This run uses the ASAP7 PDK with modified .lib files. The gates' delay, capacitance and power values were changed, so the results differ from those of the original ASAP7. The other PDK files (.lef, .gds, wire RC) are unchanged.

### src/rtl/enigma_pkg.sv
// enigma_pkg
// Shared types and constants for the letter transmit path.
//   txState_e         : states of the transmit-queue controller
//   TERM_CODE_DEFAULT : letter code sent as an end-of-burst terminator
//   wrapIncr          : pointer increment that wraps at an arbitrary depth
//   satInc16          : 16-bit increment that sticks at all-ones
package enigma_pkg;

  typedef enum logic [2:0] {
    ST_IDLE,
    ST_ISSUE,
    ST_WAIT_ACK,
    ST_WAIT_DONE,
    ST_TERM
  } txState_e;

  localparam logic [4:0]  TERM_CODE_DEFAULT = 5'd31;
  localparam logic [15:0] SAT_MAX16         = 16'hFFFF;

  // Depth need not be a power of two, so the wrap is an explicit compare.
  function automatic int wrapIncr(input int ptr, input int depth);
    return (ptr == depth - 1) ? 0 : ptr + 1;
  endfunction

  function automatic logic [15:0] satInc16(input logic [15:0] value);
    return (value == SAT_MAX16) ? value : value + 16'd1;
  endfunction

endpackage

### src/rtl/circ_buffer.sv
// circ_buffer
// Circular letter store with independent read and write pointers.
//   clk_in       : clock, rising edge
//   rst_in       : synchronous active-low reset (pointers and count only)
//   flush_in     : empties the buffer on the next edge
//   push_in      : write push_data_in at the tail (caller guarantees room)
//   push_data_in : letter to store
//   pop_in       : advance the head (caller guarantees not empty)
//   head_out     : letter at the head, valid whenever count_out != 0
//   count_out    : current occupancy, 0..DEPTH
module circ_buffer
  import enigma_pkg::*;
#(
  parameter int DATA_WIDTH = 5,
  parameter int DEPTH      = 16
) (
  input  logic                       clk_in,
  input  logic                       rst_in,
  input  logic                       flush_in,
  input  logic                       push_in,
  input  logic [DATA_WIDTH-1:0]      push_data_in,
  input  logic                       pop_in,
  output logic [DATA_WIDTH-1:0]      head_out,
  output logic [$clog2(DEPTH+1)-1:0] count_out
);

  localparam int PTR_W = $clog2(DEPTH);
  localparam int CNT_W = $clog2(DEPTH + 1);

  logic [DATA_WIDTH-1:0] r_mem [DEPTH];
  logic [PTR_W-1:0]      r_rdPtr;
  logic [PTR_W-1:0]      r_wrPtr;
  logic [CNT_W-1:0]      r_count;

  // The storage array carries no reset; stale entries are never visible
  // because the count gates every read.
  always_ff @(posedge clk_in) begin
    if (push_in) begin
      r_mem[r_wrPtr] <= push_data_in;
    end
  end

  // Pointers and occupancy. A simultaneous push and pop leaves the count
  // untouched, which is what lets a full buffer accept a write while the
  // head is being popped.
  always_ff @(posedge clk_in) begin
    if (!rst_in || flush_in) begin
      r_rdPtr <= '0;
      r_wrPtr <= '0;
      r_count <= '0;
    end else begin
      if (push_in) begin
        r_wrPtr <= PTR_W'(wrapIncr(int'(r_wrPtr), DEPTH));
      end
      if (pop_in) begin
        r_rdPtr <= PTR_W'(wrapIncr(int'(r_rdPtr), DEPTH));
      end
      case ({push_in, pop_in})
        2'b10:   r_count <= r_count + CNT_W'(1);
        2'b01:   r_count <= r_count - CNT_W'(1);
        default: r_count <= r_count;
      endcase
    end
  end

  assign head_out  = r_mem[r_rdPtr];
  assign count_out = r_count;

endmodule

### src/rtl/tx_letter_queue.sv
// tx_letter_queue
// Buffers encoded letters and hands them one at a time to the IR transmitter,
// re-issuing a letter whenever the transmitter fails to acknowledge it.
//   clk_in          : clock, rising edge
//   rst_in          : synchronous active-low reset
//   data_valid_in   : one-cycle write strobe, data_in is the letter
//   flush_in        : discard every queued letter
//   tx_busy_in      : transmitter busy flag (acknowledge + completion)
//   tx_valid_out    : one-cycle start pulse, tx_data_out holds the letter
//   full_out        : occupancy equals DEPTH
//   empty_out       : occupancy is zero
//   count_out       : occupancy
//   drop_count_out  : saturating count of writes refused for lack of room
//   retry_count_out : saturating count of acknowledge timeouts
module tx_letter_queue
  import enigma_pkg::*;
#(
  parameter int                    DATA_WIDTH  = 5,
  parameter int                    DEPTH       = 16,
  parameter int                    ACK_TIMEOUT = 8,
  parameter bit                    TERM_EN     = 1'b0,
  parameter logic [DATA_WIDTH-1:0] TERM_CODE   = DATA_WIDTH'(TERM_CODE_DEFAULT)
) (
  input  logic                       clk_in,
  input  logic                       rst_in,
  input  logic                       data_valid_in,
  input  logic [DATA_WIDTH-1:0]      data_in,
  input  logic                       flush_in,
  input  logic                       tx_busy_in,
  output logic                       tx_valid_out,
  output logic [DATA_WIDTH-1:0]      tx_data_out,
  output logic                       full_out,
  output logic                       empty_out,
  output logic [$clog2(DEPTH+1)-1:0] count_out,
  output logic [15:0]                drop_count_out,
  output logic [15:0]                retry_count_out
);

  localparam int CNT_W = $clog2(DEPTH + 1);
  localparam int TMR_W = $clog2(ACK_TIMEOUT + 1);

  txState_e              r_state;
  txState_e              w_nextState;
  logic [DATA_WIDTH-1:0] r_txData;
  logic [DATA_WIDTH-1:0] w_head;
  logic [CNT_W-1:0]      w_count;
  logic [TMR_W-1:0]      r_ackTimer;
  logic                  r_termPending;
  logic                  r_termActive;
  logic [15:0]           r_dropCount;
  logic [15:0]           r_retryCount;
  logic                  w_empty;
  logic                  w_full;
  logic                  w_pop;
  logic                  w_termLoad;
  logic                  w_push;
  logic                  w_drop;
  logic                  w_done;
  logic                  w_valid;
  logic                  w_retry;

  assign w_empty = (w_count == '0);
  assign w_full  = (w_count == CNT_W'(DEPTH));

  // Flush wins over everything in the same cycle: no pop, no terminator
  // load, and the concurrent write is silently discarded rather than dropped.
  // A terminator is never loaded in a cycle that also brings a new letter.
  assign w_pop      = (r_state == ST_IDLE) && !w_empty && !flush_in;
  assign w_termLoad = (r_state == ST_IDLE) && w_empty && r_termPending &&
                      !flush_in && !data_valid_in;
  assign w_push     = data_valid_in && !flush_in && (!w_full || w_pop);
  assign w_drop     = data_valid_in && !flush_in && !w_push;
  assign w_done     = (r_state == ST_WAIT_DONE) && !tx_busy_in;

  circ_buffer #(
    .DATA_WIDTH (DATA_WIDTH),
    .DEPTH      (DEPTH)
  ) u_buffer (
    .clk_in       (clk_in),
    .rst_in       (rst_in),
    .flush_in     (flush_in),
    .push_in      (w_push),
    .push_data_in (data_in),
    .pop_in       (w_pop),
    .head_out     (w_head),
    .count_out    (w_count)
  );

  // Next-state and pulse decode. WAIT_ACK spends ACK_TIMEOUT+1 cycles
  // counting before giving up, so an unacknowledged letter repeats every
  // ACK_TIMEOUT+2 cycles including the ISSUE cycle. Finishing the
  // terminator passes through TERM so its in-flight marker is retired.
  always_comb begin
    w_nextState = r_state;
    w_valid     = 1'b0;
    w_retry     = 1'b0;
    case (r_state)
      ST_IDLE: begin
        if (w_pop || w_termLoad) begin
          w_nextState = ST_ISSUE;
        end
      end
      ST_ISSUE: begin
        w_valid     = 1'b1;
        w_nextState = ST_WAIT_ACK;
      end
      ST_WAIT_ACK: begin
        if (tx_busy_in) begin
          w_nextState = ST_WAIT_DONE;
        end else if (r_ackTimer == TMR_W'(ACK_TIMEOUT)) begin
          w_retry     = 1'b1;
          w_nextState = ST_ISSUE;
        end
      end
      ST_WAIT_DONE: begin
        if (!tx_busy_in) begin
          w_nextState = r_termActive ? ST_TERM : ST_IDLE;
        end
      end
      ST_TERM: begin
        w_nextState = ST_IDLE;
      end
      default: begin
        w_nextState = ST_IDLE;
      end
    endcase
  end

  // State register; reset abandons any letter in flight.
  always_ff @(posedge clk_in) begin
    if (!rst_in) begin
      r_state <= ST_IDLE;
    end else begin
      r_state <= w_nextState;
    end
  end

  // Outgoing letter register, held from the pop until the next pop or
  // terminator load so that retries resend the same code.
  always_ff @(posedge clk_in) begin
    if (!rst_in) begin
      r_txData     <= '0;
      r_termActive <= 1'b0;
    end else if (w_pop) begin
      r_txData     <= w_head;
      r_termActive <= 1'b0;
    end else if (w_termLoad) begin
      r_txData     <= TERM_CODE;
      r_termActive <= 1'b1;
    end else if (r_state == ST_TERM) begin
      r_termActive <= 1'b0;
    end
  end

  // Acknowledge timer, restarted on every issue.
  always_ff @(posedge clk_in) begin
    if (!rst_in || r_state == ST_ISSUE) begin
      r_ackTimer <= '0;
    end else if (r_state == ST_WAIT_ACK && !tx_busy_in && !w_retry) begin
      r_ackTimer <= r_ackTimer + TMR_W'(1);
    end
  end

  // Terminator request: raised when an ordinary letter finishes and nothing
  // is left behind it; any new write or a flush cancels it.
  always_ff @(posedge clk_in) begin
    if (!rst_in || flush_in) begin
      r_termPending <= 1'b0;
    end else if (data_valid_in || w_termLoad) begin
      r_termPending <= 1'b0;
    end else if (TERM_EN && w_done && !r_termActive && w_empty) begin
      r_termPending <= 1'b1;
    end
  end

  // Saturating statistics counters.
  always_ff @(posedge clk_in) begin
    if (!rst_in) begin
      r_dropCount  <= '0;
      r_retryCount <= '0;
    end else begin
      if (w_drop) begin
        r_dropCount <= satInc16(r_dropCount);
      end
      if (w_retry) begin
        r_retryCount <= satInc16(r_retryCount);
      end
    end
  end

  assign tx_valid_out    = w_valid;
  assign tx_data_out     = r_txData;
  assign full_out        = w_full;
  assign empty_out       = w_empty;
  assign count_out       = w_count;
  assign drop_count_out  = r_dropCount;
  assign retry_count_out = r_retryCount;

endmodule
### config.mk
export PLATFORM = asap7
export DESIGN_NAME = tx_letter_queue
export DESIGN_NICKNAME = d
export VERILOG_FILES = /design/src/rtl/enigma_pkg.sv /design/src/rtl/circ_buffer.sv /design/src/rtl/tx_letter_queue.sv
export SDC_FILE = /design/constraint.sdc
export NUM_CORES = 1
export LEC_CHECK = 0
export ABC_AREA = 1
export BC_NLDM_LIB_FILES = /design/modified/asap7sc7p5t_AO_RVT_FF_nldm_211120.lib /design/modified/asap7sc7p5t_INVBUF_RVT_FF_nldm_220122.lib /design/modified/asap7sc7p5t_OA_RVT_FF_nldm_211120.lib /design/modified/asap7sc7p5t_SIMPLE_RVT_FF_nldm_211120.lib /design/modified/asap7sc7p5t_SEQ_RVT_FF_nldm_220123.lib
export BUFFER_PORTS_ARGS = -buffer_cell BUFx2_ASAP7_75t_R
export CAP_MARGIN = 20
export CORE_MARGIN = 2
export CORE_UTILIZATION = 65
export CORNER = BC
export DETAILED_ROUTE_END_ITERATION = 8
export GPL_TIMING_DRIVEN = 0
export HOLD_SLACK_MARGIN = 2.0
export PLACE_DENSITY = 0.92
export SLEW_MARGIN = 30
export SYNTH_ARGS = -nofsm -noshare
export SYNTH_HDL_FRONTEND = slang
export SYNTH_SLANG_ARGS = --single-unit
### constraint.sdc
# times in ps, capacitances in fF
create_clock -name clk_in -period 1055 [get_ports clk_in]
set_input_delay 52.75 -clock clk_in [delete_from_list [all_inputs] [get_ports clk_in]]
set_output_delay 52.75 -clock clk_in [all_outputs]
set_load 3 [all_outputs]
### asap7_excerpts/config.mk
# From asap7/config.mk (excerpt)
# The design's config.mk overrides what is set with ?=.
export DONT_USE_CELLS          = *x1p*_ASAP7* *xp*_ASAP7*
export DONT_USE_CELLS          += SDF* ICG*
export IO_PLACER_H             ?= M4
export IO_PLACER_V             ?= M5
export PLACE_DENSITY ?= 0.60
export MIN_ROUTING_LAYER       ?= M2
export MIN_CLK_ROUTING_LAYER   ?= M4
export MAX_ROUTING_LAYER       ?= M7
### asap7_excerpts/tech.lef
# From asap7/lef/asap7_tech_1x_201209.lef (excerpt)
LAYER M2
  TYPE ROUTING ;
  DIRECTION HORIZONTAL ;
  WIDTH 0.018 ;
  PITCH 0.045 0.036 ;
END M2
LAYER M3
  TYPE ROUTING ;
  DIRECTION VERTICAL ;
  PITCH 0.036 ;
  WIDTH 0.018 ;
END M3
LAYER M4
  TYPE ROUTING ;
  DIRECTION HORIZONTAL ;
  PITCH 0.048 ;
  WIDTH 0.024 ;
END M4
LAYER M5
  TYPE ROUTING ;
  DIRECTION VERTICAL ;
  PITCH 0.048 ;
  WIDTH 0.024 ;
END M5
LAYER M6
  TYPE ROUTING ;
  DIRECTION HORIZONTAL ;
  PITCH 0.064 ;
  WIDTH 0.032 ;
END M6
LAYER M7
  TYPE ROUTING ;
  DIRECTION VERTICAL ;
  PITCH 0.064 ;
  WIDTH 0.032 ;
  TYPE ROUTING ;
  DIRECTION VERTICAL ;
END M7
# From asap7/lef/asap7sc7p5t_28_R_1x_220121a.lef (excerpt)
SITE asap7sc7p5t
  CLASS CORE ;
  SIZE 0.054 BY 0.270 ;
END asap7sc7p5t
### asap7_excerpts/setRC.tcl
# From asap7/setRC.tcl (excerpt)
# kohm/um and fF/um, for estimates until the routed wires are extracted.
set_layer_rc -layer M2 -resistance 4.62311E-02 -capacitance 1.84542E-01
set_layer_rc -layer M3 -resistance 3.63251E-02 -capacitance 1.53955E-01
set_layer_rc -layer M4 -resistance 2.03083E-02 -capacitance 1.89434E-01
set_layer_rc -layer M5 -resistance 1.93005E-02 -capacitance 1.71593E-01
set_layer_rc -layer M6 -resistance 1.18619E-02 -capacitance 1.76146E-01
set_layer_rc -layer M7 -resistance 1.25311E-02 -capacitance 1.47030E-01
set_wire_rc -signal -resistance 3.23151E-02 -capacitance 1.73323E-01
set_wire_rc -clock -resistance 5.13971E-02 -capacitance 1.44549E-01
### asap7_excerpts/modified/cells.lib
/* Modified .lib (not the original ASAP7 values) */
/* Excerpt of the modified library that the flow read. Cells: for some kinds of gate, the type with
   the most instances after synthesis of run 1. It also covers part of the worst setup path after
   synthesis of run 1. Delay tables are given for some arcs of that path, cut to the rows and
   columns near its slews and loads. Of an arc's conditions, only those that set its delay on the
   path are kept. Further tables are examples, with their first few index points only. All files
   have the units and conditions of the first. Everything else is left out. */
/* /design/modified/asap7sc7p5t_AO_RVT_FF_nldm_211120.lib (modified) */
library (asap7sc7p5t_AO_RVT_FF_nldm_211120) {
  delay_model : table_lookup;
  capacitive_load_unit (1,ff);
  leakage_power_unit : "1pW";
  time_unit : "1ps";
  voltage_unit : "1V";
  nom_voltage : 0.77;
  lu_table_template (delay_template_7x7_x1) {
    variable_1 : input_net_transition;
    variable_2 : total_output_net_capacitance;
  }
  cell (AO21x1_ASAP7_75t_R) {
    area : 0.08748;
    leakage_power () {
      value : 44.2882;
    }
    pin (Y) {
      direction : output;
      function : "(A1 * A2) + (B)";
      max_capacitance : 46.08;
      timing () {
        related_pin : "A1";
        timing_sense : positive_unate;
        timing_type : combinational;
        cell_rise (delay_template_7x7_x1) {
          index_1 ("5, 10, 20");
          index_2 ("0.72, 1.44");
          values ( \
            "17.7199, 20.9889", \
            "18.9816, 22.2559", \
            "21.0707, 24.4048" \
          );
        }
      }
    }
    pin (A1) {
      direction : input;
      capacitance : 0.570407;
      rise_capacitance : 0.570407;
      fall_capacitance : 0.562669;
    }
    pin (A2) {
      direction : input;
      capacitance : 0.583439;
      rise_capacitance : 0.583439;
      fall_capacitance : 0.583281;
    }
    pin (B) {
      direction : input;
      capacitance : 0.583706;
      rise_capacitance : 0.576673;
      fall_capacitance : 0.583706;
    }
  }
}
/* /design/modified/asap7sc7p5t_INVBUF_RVT_FF_nldm_220122.lib (modified) */
library (asap7sc7p5t_INVBUF_RVT_FF_nldm_211120) {
  lu_table_template (delay_template_7x7_x1) {
    variable_1 : input_net_transition;
    variable_2 : total_output_net_capacitance;
  }
  cell (BUFx2_ASAP7_75t_R) {
    area : 0.0729;
    leakage_power () {
      value : 71.3225;
    }
    pin (Y) {
      direction : output;
      function : "A";
      max_capacitance : 92.16;
      timing () {
        related_pin : "A";
        timing_sense : positive_unate;
        timing_type : combinational;
        cell_rise (delay_template_7x7_x1) {
          index_1 ("5, 10");
          index_2 ("1.44, 2.88");
          values ( \
            "19.1212, 22.5672", \
            "21.4187, 24.856" \
          );
        }
      }
    }
    pin (A) {
      direction : input;
      capacitance : 0.478945;
      rise_capacitance : 0.478945;
      fall_capacitance : 0.478666;
    }
  }
  cell (INVx1_ASAP7_75t_R) {
    area : 0.04374;
    leakage_power () {
      value : 18.5912;
    }
    pin (Y) {
      direction : output;
      function : "!A";
      max_capacitance : 46.08;
      timing () {
        related_pin : "A";
        timing_sense : negative_unate;
        timing_type : combinational;
        cell_rise (delay_template_7x7_x1) {
          index_1 ("40, 80");
          index_2 ("0.72, 1.44");
          values ( \
            "15.289, 20.3098", \
            "20.5496, 27.4431" \
          );
        }
        cell_fall (delay_template_7x7_x1) {
          index_1 ("40, 80");
          index_2 ("1.44, 2.88");
          values ( \
            "17.182, 24.6765", \
            "21.813, 31.7077" \
          );
        }
      }
    }
    pin (A) {
      direction : input;
      capacitance : 0.663205;
      rise_capacitance : 0.663168;
      fall_capacitance : 0.663205;
    }
  }
}
/* /design/modified/asap7sc7p5t_OA_RVT_FF_nldm_211120.lib (modified) */
library (asap7sc7p5t_OA_RVT_FF_nldm_211120) {
  lu_table_template (delay_template_7x7_x1) {
    variable_1 : input_net_transition;
    variable_2 : total_output_net_capacitance;
  }
  power_lut_template (power_template_7x7_x1) {
    variable_1 : input_transition_time;
    variable_2 : total_output_net_capacitance;
  }
  cell (OA21x2_ASAP7_75t_R) {
    area : 0.10206;
    leakage_power () {
      value : 112.473;
    }
    pin (Y) {
      direction : output;
      function : "(A1 * B) + (A2 * B)";
      max_capacitance : 92.16;
      timing () {
        related_pin : "A1";
        timing_sense : positive_unate;
        timing_type : combinational;
        cell_rise (delay_template_7x7_x1) {
          index_1 ("5, 10, 20");
          index_2 ("1.44, 2.88");
          values ( \
            "22.2499, 25.85", \
            "24.329, 27.9298", \
            "28.3151, 31.8788" \
          );
        }
      }
      internal_power () {
        related_pin : "B";
        when : "(!A1 * A2)";
        rise_power (power_template_7x7_x1) {
          index_1 ("5, 10, 20");
          index_2 ("1.44, 2.88");
          values ( \
            "0.289641, 0.303045", \
            "0.281771, 0.294285", \
            "0.275426, 0.284381" \
          );
        }
      }
    }
    pin (A1) {
      direction : input;
      capacitance : 0.643091;
      rise_capacitance : 0.634525;
      fall_capacitance : 0.643091;
    }
    pin (A2) {
      direction : input;
      capacitance : 0.67443;
      rise_capacitance : 0.67443;
      fall_capacitance : 0.674358;
    }
    pin (B) {
      direction : input;
      capacitance : 0.661774;
      rise_capacitance : 0.661774;
      fall_capacitance : 0.654422;
    }
  }
}
/* /design/modified/asap7sc7p5t_SIMPLE_RVT_FF_nldm_211120.lib (modified) */
library (asap7sc7p5t_SIMPLE_RVT_FF_nldm_250407) {
  lu_table_template (delay_template_7x7) {
    variable_1 : input_net_transition;
    variable_2 : total_output_net_capacitance;
  }
  power_lut_template (power_template_7x7) {
    variable_1 : input_transition_time;
    variable_2 : total_output_net_capacitance;
  }
  cell (AND4x1_ASAP7_75t_R) {
    area : 0.10206;
    cell_leakage_power : 64.4999;
    leakage_power () {
      value : 64.4999;
    }
    pin (Y) {
      direction : output;
      function : "(A * B * C * D)";
      max_capacitance : 46.08;
    }
    pin (A) {
      direction : input;
      capacitance : 0.775956;
      rise_capacitance : 0.774538;
      fall_capacitance : 0.775956;
    }
    pin (B) {
      direction : input;
      capacitance : 0.724354;
      rise_capacitance : 0.724354;
      fall_capacitance : 0.711913;
    }
    pin (C) {
      direction : input;
      capacitance : 0.722291;
      rise_capacitance : 0.722291;
      fall_capacitance : 0.708746;
    }
    pin (D) {
      direction : input;
      capacitance : 0.743466;
      rise_capacitance : 0.743466;
      fall_capacitance : 0.729061;
    }
  }
  cell (AND4x2_ASAP7_75t_R) {
    area : 0.11664;
    pin (Y) {
      direction : output;
      function : "(A * B * C * D)";
      max_capacitance : 92.16;
      timing () {
        related_pin : "A";
        timing_sense : positive_unate;
        timing_type : combinational;
        cell_rise (delay_template_7x7) {
          index_1 ("10, 20, 40");
          index_2 ("1.44, 2.88, 5.76");
          values ( \
            "41.0302, 46.3969, 55.1309", \
            "45.3547, 50.7111, 59.43", \
            "53.2993, 58.7341, 67.5209" \
          );
        }
      }
    }
    pin (A) {
      direction : input;
      capacitance : 0.775081;
      rise_capacitance : 0.773806;
      fall_capacitance : 0.775081;
    }
    pin (B) {
      direction : input;
      capacitance : 0.724098;
      rise_capacitance : 0.724098;
      fall_capacitance : 0.711205;
    }
    pin (C) {
      direction : input;
      capacitance : 0.721413;
      rise_capacitance : 0.721413;
      fall_capacitance : 0.708103;
    }
    pin (D) {
      direction : input;
      capacitance : 0.742336;
      rise_capacitance : 0.742336;
      fall_capacitance : 0.727908;
    }
  }
  cell (FAx1_ASAP7_75t_R) {
    area : 0.20412;
    cell_leakage_power : 136.704;
    leakage_power () {
      value : 136.704;
    }
    pin (CON) {
      direction : output;
      function : "(!A * !B) + (!A * !CI) + (!B * !CI)";
      max_capacitance : 46.08;
      timing () {
        related_pin : "CI";
        timing_sense : negative_unate;
        timing_type : combinational;
        when : "(!A * B)";
        cell_rise (delay_template_7x7) {
          index_1 ("20, 40");
          index_2 ("0.72, 1.44, 2.88");
          values ( \
            "36.8629, 44.837, 60.4857", \
            "47.2271, 56.9236, 73.503" \
          );
        }
      }
    }
    pin (SN) {
      direction : output;
      function : "(A * B * !CI) + (A * !B * CI) + (!A * B * CI) + (!A * !B * !CI)";
      max_capacitance : 46.08;
    }
    pin (A) {
      direction : input;
      capacitance : 2.06371;
      rise_capacitance : 2.06371;
      fall_capacitance : 2.06181;
    }
    pin (B) {
      direction : input;
      capacitance : 2.2644;
      rise_capacitance : 2.2611;
      fall_capacitance : 2.2644;
    }
    pin (CI) {
      direction : input;
      capacitance : 1.6678;
      rise_capacitance : 1.66553;
      fall_capacitance : 1.6678;
    }
  }
  cell (NAND2x1_ASAP7_75t_R) {
    area : 0.08748;
    cell_leakage_power : 55.4973;
    leakage_power () {
      value : 55.4973;
    }
    pin (Y) {
      direction : output;
      function : "(!A) + (!B)";
      max_capacitance : 46.08;
      timing () {
        related_pin : "A";
        timing_sense : negative_unate;
        timing_type : combinational;
        cell_rise (delay_template_7x7) {
          index_1 ("5, 10");
          index_2 ("0.72, 1.44");
          values ( \
            "14.8895, 18.7338", \
            "18.0364, 21.9037" \
          );
        }
      }
    }
    pin (A) {
      direction : input;
      capacitance : 1.21925;
      rise_capacitance : 1.21925;
      fall_capacitance : 1.1812;
    }
    pin (B) {
      direction : input;
      capacitance : 1.22102;
      rise_capacitance : 1.2192;
      fall_capacitance : 1.22102;
    }
  }
  cell (NOR2x1_ASAP7_75t_R) {
    area : 0.08748;
    cell_leakage_power : 29.3587;
    leakage_power () {
      value : 29.3587;
    }
    pin (Y) {
      direction : output;
      function : "(!A * !B)";
      max_capacitance : 46.08;
      timing () {
        related_pin : "A";
        timing_sense : negative_unate;
        timing_type : combinational;
        cell_rise (delay_template_7x7) {
          index_1 ("10, 20, 40");
          index_2 ("1.44, 2.88");
          values ( \
            "11.58, 15.9002", \
            "13.8429, 18.6433", \
            "16.921, 22.6642" \
          );
        }
      }
      internal_power () {
        related_pin : "B";
        rise_power (power_template_7x7) {
          index_1 ("5, 10");
          index_2 ("0.72, 1.44, 2.88");
          values ( \
            "0.623571, 0.637982, 0.649572", \
            "0.607549, 0.6195, 0.635249" \
          );
        }
      }
    }
    pin (A) {
      direction : input;
      capacitance : 1.04586;
      rise_capacitance : 1.01064;
      fall_capacitance : 1.04586;
    }
    pin (B) {
      direction : input;
      capacitance : 1.06002;
      rise_capacitance : 1.06002;
      fall_capacitance : 1.05814;
    }
  }
  cell (OR4x1_ASAP7_75t_R) {
    area : 0.10206;
    cell_leakage_power : 66.2414;
    leakage_power () {
      value : 66.2414;
    }
    pin (Y) {
      direction : output;
      function : "(A) + (B) + (C) + (D)";
      max_capacitance : 46.08;
      timing () {
        related_pin : "A";
        timing_sense : positive_unate;
        timing_type : combinational;
        cell_rise (delay_template_7x7) {
          index_1 ("5, 10");
          index_2 ("0.72, 1.44, 2.88");
          values ( \
            "13.5933, 16.3999, 21.6636", \
            "15.5355, 18.3456, 23.6246" \
          );
        }
      }
    }
    pin (A) {
      direction : input;
      capacitance : 0.755469;
      rise_capacitance : 0.755469;
      fall_capacitance : 0.753687;
    }
    pin (B) {
      direction : input;
      capacitance : 0.705692;
      rise_capacitance : 0.692466;
      fall_capacitance : 0.705692;
    }
    pin (C) {
      direction : input;
      capacitance : 0.704184;
      rise_capacitance : 0.689616;
      fall_capacitance : 0.704184;
    }
    pin (D) {
      direction : input;
      capacitance : 0.725009;
      rise_capacitance : 0.709171;
      fall_capacitance : 0.725009;
    }
  }
  cell (XOR2x2_ASAP7_75t_R) {
    area : 0.16038;
    cell_leakage_power : 85.1688;
    leakage_power () {
      value : 85.1688;
    }
    pin (Y) {
      direction : output;
      function : "(A * !B) + (!A * B)";
      max_capacitance : 92.16;
      timing () {
        related_pin : "A";
        timing_sense : non_unate;
        timing_type : combinational;
        cell_rise (delay_template_7x7) {
          index_1 ("5, 10");
          index_2 ("1.44, 2.88");
          values ( \
            "40.6047, 45.149", \
            "43.1839, 47.7355" \
          );
        }
      }
    }
    pin (A) {
      direction : input;
      capacitance : 0.816577;
      rise_capacitance : 0.75335;
      fall_capacitance : 0.816577;
    }
    pin (B) {
      direction : input;
      capacitance : 0.887027;
      rise_capacitance : 0.887027;
      fall_capacitance : 0.881664;
    }
  }
}
/* /design/modified/asap7sc7p5t_SEQ_RVT_FF_nldm_220123.lib (modified) */
library (asap7sc7p5t_SEQ_RVT_FF_nldm_220123) {
  lu_table_template (delay_template_7x7) {
    variable_1 : input_net_transition;
    variable_2 : total_output_net_capacitance;
  }
  power_lut_template (passive_power_template_7x1) {
    variable_1 : input_transition_time;
  }
  cell (DFFHQNx1_ASAP7_75t_R) {
    area : 0.2916;
    leakage_power () {
      value : 117.544;
    }
    pin (QN) {
      direction : output;
      function : "IQN";
      max_capacitance : 46.08;
      timing () {
        related_pin : "CLK";
        timing_sense : non_unate;
        timing_type : rising_edge;
        cell_rise (delay_template_7x7) {
          index_1 ("5, 10");
          index_2 ("2.88, 5.76");
          values ( \
            "46.3609, 56.298", \
            "48.0387, 57.9981" \
          );
        }
      }
    }
    pin (CLK) {
      direction : input;
      capacitance : 0.480249;
      rise_capacitance : 0.476053;
      fall_capacitance : 0.480249;
      internal_power () {
        when : "(!D * !QN)";
        fall_power (passive_power_template_7x1) {
          index_1 ("5, 10, 20");
          values ( \
            "0.649645, 0.644401, 0.639734" \
          );
        }
      }
    }
    pin (D) {
      direction : input;
      capacitance : 0.571642;
      rise_capacitance : 0.571642;
      fall_capacitance : 0.569716;
    }
    ff (IQN,IQNN) {
      clocked_on : "CLK";
      next_state : "!D";
    }
  }
}
# results with the modified .lib
; ---- Use of the excerpt's cells after synthesis of run 1
[synth_cells_by_type]
columns = cell, count, area_um2
row1 = NOR2x1, 185, 16.184
row2 = DFFHQNx1, 136, 39.658
row3 = AO21x1, 111, 9.710
row4 = OA21x2, 96, 9.798
row5 = INVx1, 91, 3.980
row6 = BUFx2, 56, 4.082
row7 = AND4x1, 17, 1.735
row8 = NAND2x1, 10, 0.875
row9 = XOR2x2, 8, 1.283
row10 = OR4x1, 6, 0.612
row11 = FAx1, 2, 0.408
row12 = AND4x2, 2, 0.233
row13 = types not in the excerpt (18), 199, 26.652
row14 = total, 919, 115.211

; ---- Cell delays on the worst setup path before layout of run 1
; No wires, ideal clock.
[synth_launch]
path_type = flip-flop to flip-flop
launch_clock_arrival_ps = 0.0
[synth_arcs]
columns = cell, arc, edges, input_slew_ps, load_cap_fF, arc_delay_ps
row1 = DFFHQNx1, CLK -> QN, rise -> rise, 0.0, 3.18, 45.7
row2 = INVx2, A -> Y, rise -> fall, 30.0, 6.88, 23.5
row3 = NOR2x1, A -> Y, fall -> rise, 30.2, 1.55, 15.8
row4 = AND4x2, A -> Y, rise -> rise, 19.4, 5.14, 57.3
row5 = NOR2x2, B -> Y, rise -> fall, 38.7, 9.62, 29.4
row6 = INVx4, A -> Y, fall -> rise, 36.7, 6.61, 20.2
row7 = NOR2x1, B -> Y, rise -> fall, 24.8, 4.98, 25.3
row8 = FAx1, CI -> CON, fall -> rise, 33.6, 1.42, 52.8
row9 = INVx1, A -> Y, rise -> fall, 76.7, 2.42, 28.0
row10 = FAx1, CI -> CON, fall -> rise, 36.2, 1.67, 57.3
row11 = FAx1, CON -> SN, rise -> fall, 81.5, 0.66, 34.6
row12 = INVx1, A -> Y, fall -> rise, 51.7, 0.63, 16.2
row13 = OA21x2, A1 -> Y, rise -> rise, 19.5, 0.57, 26.0
[synth_capture]
arrival_ps = 432.0
required_time_ps = 1038.2
slack_ps = 606.2

# results with the modified .lib
==> flow_summary.ini, run 1 <==
[synthesis]
yosysWarningCount = 1
synth_top_flop_cell = DFFHQNx1
synth_area_per_cell_sq_um = 0.125
synth_top_area_cell = DFFHQNx1
synth_top_area_share_pct = 34.4
synth_common_cells = NOR2x1 (185), DFFHQNx1 (136), AO21x1 (111)
ys_seq_area_share_pct = 34.4
syn-num-nets = 931
post_synth_num_cell_types = 30
synthArstFlopShare_pct = 0
synth.most_common_cell = NOR2x1
synth.cell_area_sq_um = 115
yosys_register_bits = 136
yosys-top-cells-area = DFFHQNx1 (34%), NOR2x1 (14%), NOR3x1 (12%)
syn_inst = 919

[detailed_routing]
drt-vias-per-instance = 7.14
drc = 0
wl_per_cell_um = 2.03
totalWireLength_um = 2230
drtIter0Drc = 172
wl_m2_um = 843
wl_m4_um = 217
wl_m3_um = 1110
first_pass_iters = 4
top_layer = M5
vias = 7859
drtAntennaViolNets = 0

[global_routing]
grt_overflow = 0
grt_pass1_vias = 7352
grt_max_degree = 17
grt_usage_pct = 9.02
grt_pass1_wl_um = 3570

[timing]
finalSetupViolCount = 0
skew_ps = 6.11
fin_setup_tns_ps = 0
worstMarginPinSlew_ps = 105
rsz0062_at_grt = no
fmax_mhz = 2100
hold_viol = 0
whs_ps = 11.1
final.min_clock_period_ps = 475
relSlewSlack_pct = 67.1
period_share_pct = 45.1
slew_violations = 0
final.setup.worst_slack_ps = 580

[floorplanning]
initial_core_util_pct = 67.2
core_area_sq_um = 171
die_y_um = 17.3
ios = 55
std_cell_rows = 48
die-area_sq_um = 300
fp.dieW_um = 17.3

[finish]
area.growth.synth_to_final_pct = 10.1
fin_nets = 1005
layout-drive-gt1-share_pct = 29.8
fin_util_pct = 74.0
fillers = 810
diodes = 0
fin_area_sq_um = 127
instances_no_fill = 1101

[hold_path]
whs_path_depth = 4
hold-path-endpoint = u_buffer.r_mem[15][0]$_DFFE_PP_
worstHoldStart = data_in[0]
hold_path.class = primary input to flip-flop

[pwr]
power_density_nw_per_um2 = 3770
vdd_ir_drop_max_mv = 1.71
leakage_nw = 56.7
power_mw = 0.478

[clocking]
clk_pin_slew_ps = 19
cts_tree = done
clk_latency_ps = 92
max-clock-path-buffers = 2
cts_buffers = 17
clock-sinks = 136
cts-root-buf = BUFx4
h-tree-depth = 4
postCtsSetupRepairBufs = 0

[status]
status = completed

[setup_path]
crit_arrival_ps = 557
cp_max_fo = 10
rr_endpoint = u_buffer.count_out[2]$_SDFFE_PP0P_
reg2reg_from = r_state[1]$_SDFFE_PN0P_
regToRegSetupSlack_ps = 580
crit_path_start_kind = flip-flop
path_class = flip-flop to flip-flop
r2r_cells = 13
required_ps = 1136
end_kind = flip-flop

[placed_design]
routabilityCongestion = 0.596
place_ws_ps = 582
place_area_sq_um = 122
hpwl_um = 1650
placed_cells = 1063
io_buffer_count = 48

[run]
max_cap_violations = 0
## logic make-up after synthesis
family	count (synthesis)	synth area share, %
and+or+nand+nor	349	33.5
AOI/OAI and AO/OA	254	22.0
DFF	136	34.4
xor gates and xnor gates	9	1.25
buffers and inverters	169	8.44
adders and majority gates	2	0.354
## layout by cell type (no fill, tap or decap), types with 2 or more instances in the layout
cell	count
AOI211x1	4
NOR2x1	185
FAx1	2
NAND2x2	3
AOI21x1	27
AND4x2	2
NOR3x2	3
NOR2x2	7
AND3x1	13
BUFx6f	2
OAI21x1	15
AO21x1	111
INVx2	13
AND4x1	17
NOR3x1	89
NAND2x1	10
INVx4	4
OR4x1	6
AND2x2	12
INVx5	6
BUFx10	16
BUFx3	4
XOR2x2	8
INVx3	5
DFFHQNx1	136
OA21x2	96
INVx1	91
BUFx2	111
## report_power, final
group	internal [mW]	total [mW]	switching [mW]
combinational	0.0352	0.0723	0.0370
sequential	0.184	0.190	0.00617
clock	0.134	0.216	0.0821
total	0.353	0.478	0.125
## critical path, cell delays in order (launching register included)
cell and delay [ps]:
DFFHQNx1 44, INVx1 23, NOR2x1 34, INVx1 19
NOR2x1 10, INVx1 14, NOR2x2 27, INVx4 24
NOR2x1 29, FAx1 60, INVx1 30, FAx1 102
INVx1 18, OA21x2 27
## state kept, by name, indices dropped and copies added, names as in the netlist
| name | cells |
|---|---|
| u_buffer.r_mem | 80 |
| drop_count_out | 16 |
| retry_count_out | 16 |
| tx_data_out | 5 |
| u_buffer.count_out | 5 |
| r_ackTimer | 4 |
| u_buffer.r_rdPtr | 4 |
| u_buffer.r_wrPtr | 4 |
| r_state | 2 |
## routing by layer
| metal | vias to the layer above | GRT usage (%) |
|---|---|---|
| M5 | 0 | 2.19 |
| M1 | 3156 | - |
| M3 | 469 | 18.5 |
| M6 | 0 | 0 |
| M4 | 60 | 2.55 |
| M2 | 4174 | 20.5 |
| M7 | - | 0 |
## what timing repair did
action                    CTS  global route
hold endpoints to repair   20             0
resized for setup           0             0
hold buffers                7             0
## area by class of cell
cell class	count	area, sq um	area share [%]
well taps	96	2.80	2.21
clock buffers	18	3.48	2.75
repair buffers	55	4.01	3.16
inverters	107	5.00	3.94
clock inverters	13	1.39	1.09
flip-flops and latches	136	39.7	31.3
plain buffers	62	4.72	3.72
multi-input cells	614	65.8	51.9
## how the worst max path moves through the flow
stage / start / to / slack (ps) / cells after the start
2_1_floorplan: u_buffer.count_out[2]$_SDFFE_PP0P_ / u_buffer.count_out[2]$_SDFFE_PP0P_ / 606 / 11
3_3_place_gp: r_state[1]$_SDFFE_PN0P_ / u_buffer.count_out[2]$_SDFFE_PP0P_ / 593 / 13
3_5_place_dp: r_state[1]$_SDFFE_PN0P_ / u_buffer.count_out[2]$_SDFFE_PP0P_ / 582 / 13
4_1_cts: r_state[1]$_SDFFE_PN0P_ / u_buffer.count_out[2]$_SDFFE_PP0P_ / 582 / 13
5_1_grt: r_state[1]$_SDFFE_PN0P_ / u_buffer.count_out[2]$_SDFFE_PP0P_ / 556 / 13
6_report: r_state[1]$_SDFFE_PN0P_ / u_buffer.count_out[2]$_SDFFE_PP0P_ / 580 / 13
No activity file was read; power rests on OpenSTA's default activity.
==> inputs of run 2 (changes only) <==
Settings changed: CORE_UTILIZATION 65 to 55, PLACE_DENSITY 0.92 to 0.84.
Clock period 1055 ps to 390 ps, I/O delays scaled along.
# results with the modified .lib
==> run 2 against run 1 <==
Global-route usage down 0.88 points. Clock skew up 2.8 ps. Cell count up 3.6%. Via count down 0.10%. First-iteration DRC count up 4.7%. Wire length up 2.2%.
==> flow_summary.ini, run 2 (same netlist as run 1, synthesis figures left out) <==
[finish]
final_common_cell = NOR2x1
fin_nets = 1034
regMostFlops = u_buffer.r_mem
area.growth.synth_to_final_pct = 12.3
layout_common_cells = NOR2x1 (183), DFFHQNx1 (135), BUFx2 (130)
layout-drive-gt1-share_pct = 32.2
largest_reg_flops = 80
diodes = 0
fin_util_pct = 62.7

[setup_path]
path_class = flip-flop to flip-flop
r2r_cells = 11
crit_arrival_ps = 464
crit_start = u_buffer.count_out[3]$_SDFFE_PP0P_
rr_endpoint = u_buffer.count_out[2]$_SDFFE_PP0P_
path_cells = INVx2 -> NOR2x1 -> AND4x2 -> NOR2x2 -> INVx4 -> NOR2x2 -> FAx1 -> INVx1 -> FAx1 -> INVx1 -> OA21x2
end_kind = flip-flop
endpoint = u_buffer.count_out[2]$_SDFFE_PP0P_
cpMaxStageDelayCell = FAx1
required_ps = 473
crit_path_start_kind = flip-flop
cp_max_fo = 3
regToRegSetupSlack_ps = 9
critPathMaxStageDelay_ps = 93
reg2reg_from = u_buffer.count_out[3]$_SDFFE_PP0P_

[pwr]
power_density_nw_per_um2 = 10100
clkPwrFrac_pct = 44.4
sw_frac_of_total_pct = 26.2
seq_power_share_pct = 39.2
leakage_nw = 58.6
vdd_ir_drop_max_mv = 3.43
switchingPower_mw = 0.343
p_int_mw = 0.966
power_mw = 1.31
pwr-share-comb_pct = 16.4

[detailed_routing]
drt-vias-per-instance = 6.88
vias = 7851
wl_per_cell_um = 2.00
drtIter0Drc = 180
totalWireLength_um = 2280
drc = 0
first_pass_iters = 4
drtAntennaViolNets = 0

[hold_path]
hold_path.class = primary input to flip-flop
worstHoldStart = data_in[4]

[clocking]
h-tree-depth = 4
clk_latency_ps = 94
clock-sinks = 136
max-clock-path-buffers = 2
cts_buffers = 17
cts_tree = done
cts-root-buf = BUFx4
clk_pin_slew_ps = 18

[timing]
fmax_mhz = 2630
slew_violations = 0
final.setup.worst_slack_ps = 9.22
final.min_clock_period_ps = 381
hold_viol = 0
skew_ps = 8.88
whs_ps = 4.91
relSlewSlack_pct = 67.1
worstMarginPinSlew_ps = 105
period_share_pct = 97.6
finalSetupViolCount = 0

[placed_design]
hpwl_um = 1650
io_buffer_count = 48
place_ws_ps = -56.2
routabilityCongestion = 0.570

[floorplanning]
initial_core_util_pct = 55.8
die-area_sq_um = 341
die_y_um = 18.5
std_cell_rows = 53
fp.dieW_um = 18.5
ios = 55
core_area_sq_um = 206

[global_routing]
grt_pass1_wl_um = 3640
grt_pass1_vias = 7256
grt_usage_pct = 8.14
grt_max_degree = 17
grt_overflow = 0

[status]
status = completed

[run]
max_cap_violations = 0
-- run 2: changes by cell type in the layout (fill, tap and decap cells not counted), moves of 2 or more --
cell / change
INVx3: -2
NOR2x2: +2
BUFx3: +11
NOR2x1: -2
BUFx2: +19
INVx4: +2
INVx2: +3
-- run 2: what timing repair did --
item                                    CTS  global route
endpoints found under the hold margin    30             3
setup buffers                             7             4
endpoints found under the setup margin    3             2
hold buffers                             24             1
pin swaps                                 4             3
gates resized for setup                   3             0
-- run 2: per-stage QoR --
step / setup TNS, ps / cell area, sq um / std cells
6_report: 0 / 129 / 1141
5_1_grt: -1.27 / 129 / 1141
4_1_cts: 0 / 129 / 1136
3_5_place_dp: -119 / 122 / 1073
3_3_place_gp: -115 / 122 / 1073
2_1_floorplan: -97.0 / 115 / 919
-- run 2: worst min-delay path by stage --
stage,end,depth (start not counted)
3_3_place_gp,u_buffer.r_mem[15][3]$_DFFE_PP_,1
6_report,u_buffer.r_mem[15][4]$_DFFE_PP_,5
2_1_floorplan,r_state[1]$_SDFFE_PN0P_,2
5_1_grt,u_buffer.r_mem[11][1]$_DFFE_PP_,5
4_1_cts,tx_data_out[4]$_SDFFE_PN0P_,5
3_5_place_dp,u_buffer.r_mem[15][0]$_DFFE_PP_,1
-- run 2: final cells by class --
type,instances,area (sq um)
Buffer,62,4.72
Clock buffer,18,3.44
Clock inverter,14,1.21
Fill cell,1019,76.9
Inverter,107,5.02
Multi-Input combinational cell,614,65.9
Sequential cell,136,39.7
Tap cell,106,3.09
Timing Repair Buffer,84,6.28
-- run 2: worst max-delay path: cells and delay by family (launching register included) --
| kind | cells | cell delay (ps) |
|---|---|---|
| simple gates | 4 | 92 |
| buf+inv | 4 | 69 |
| fa+ha+maj | 2 | 136 |
| compound gates | 1 | 26 |
| flops | 1 | 49 |
-- run 2: power by group through the flow --
| stage | Combinational (mW) | Sequential (mW) | Clock, mW |
|---|---|---|---|
| after floorplan | 0.167 | 0.529 | 0 |
| after global placement | 0.191 | 0.531 | 0 |
| after detailed placement | 0.192 | 0.532 | 0 |
| after CTS | 0.208 | 0.513 | 0.584 |
| after global routing | 0.223 | 0.513 | 0.604 |
| final | 0.215 | 0.512 | 0.581 |
-- run 2: routing by layer --
metal  part of all wire (%)  global-route usage [%]  vias to the layer above  wire length (um)
M1                        -                       -                     3214                 -
M2                       39                    19.0                     4210               897
M3                       50                    16.7                      383              1140
M4                      8.8                    2.11                       44               200
M5                      1.8                    1.63                        0                41
M6                        0                       0                        0                 0
M7                        0                       0                        -                 0
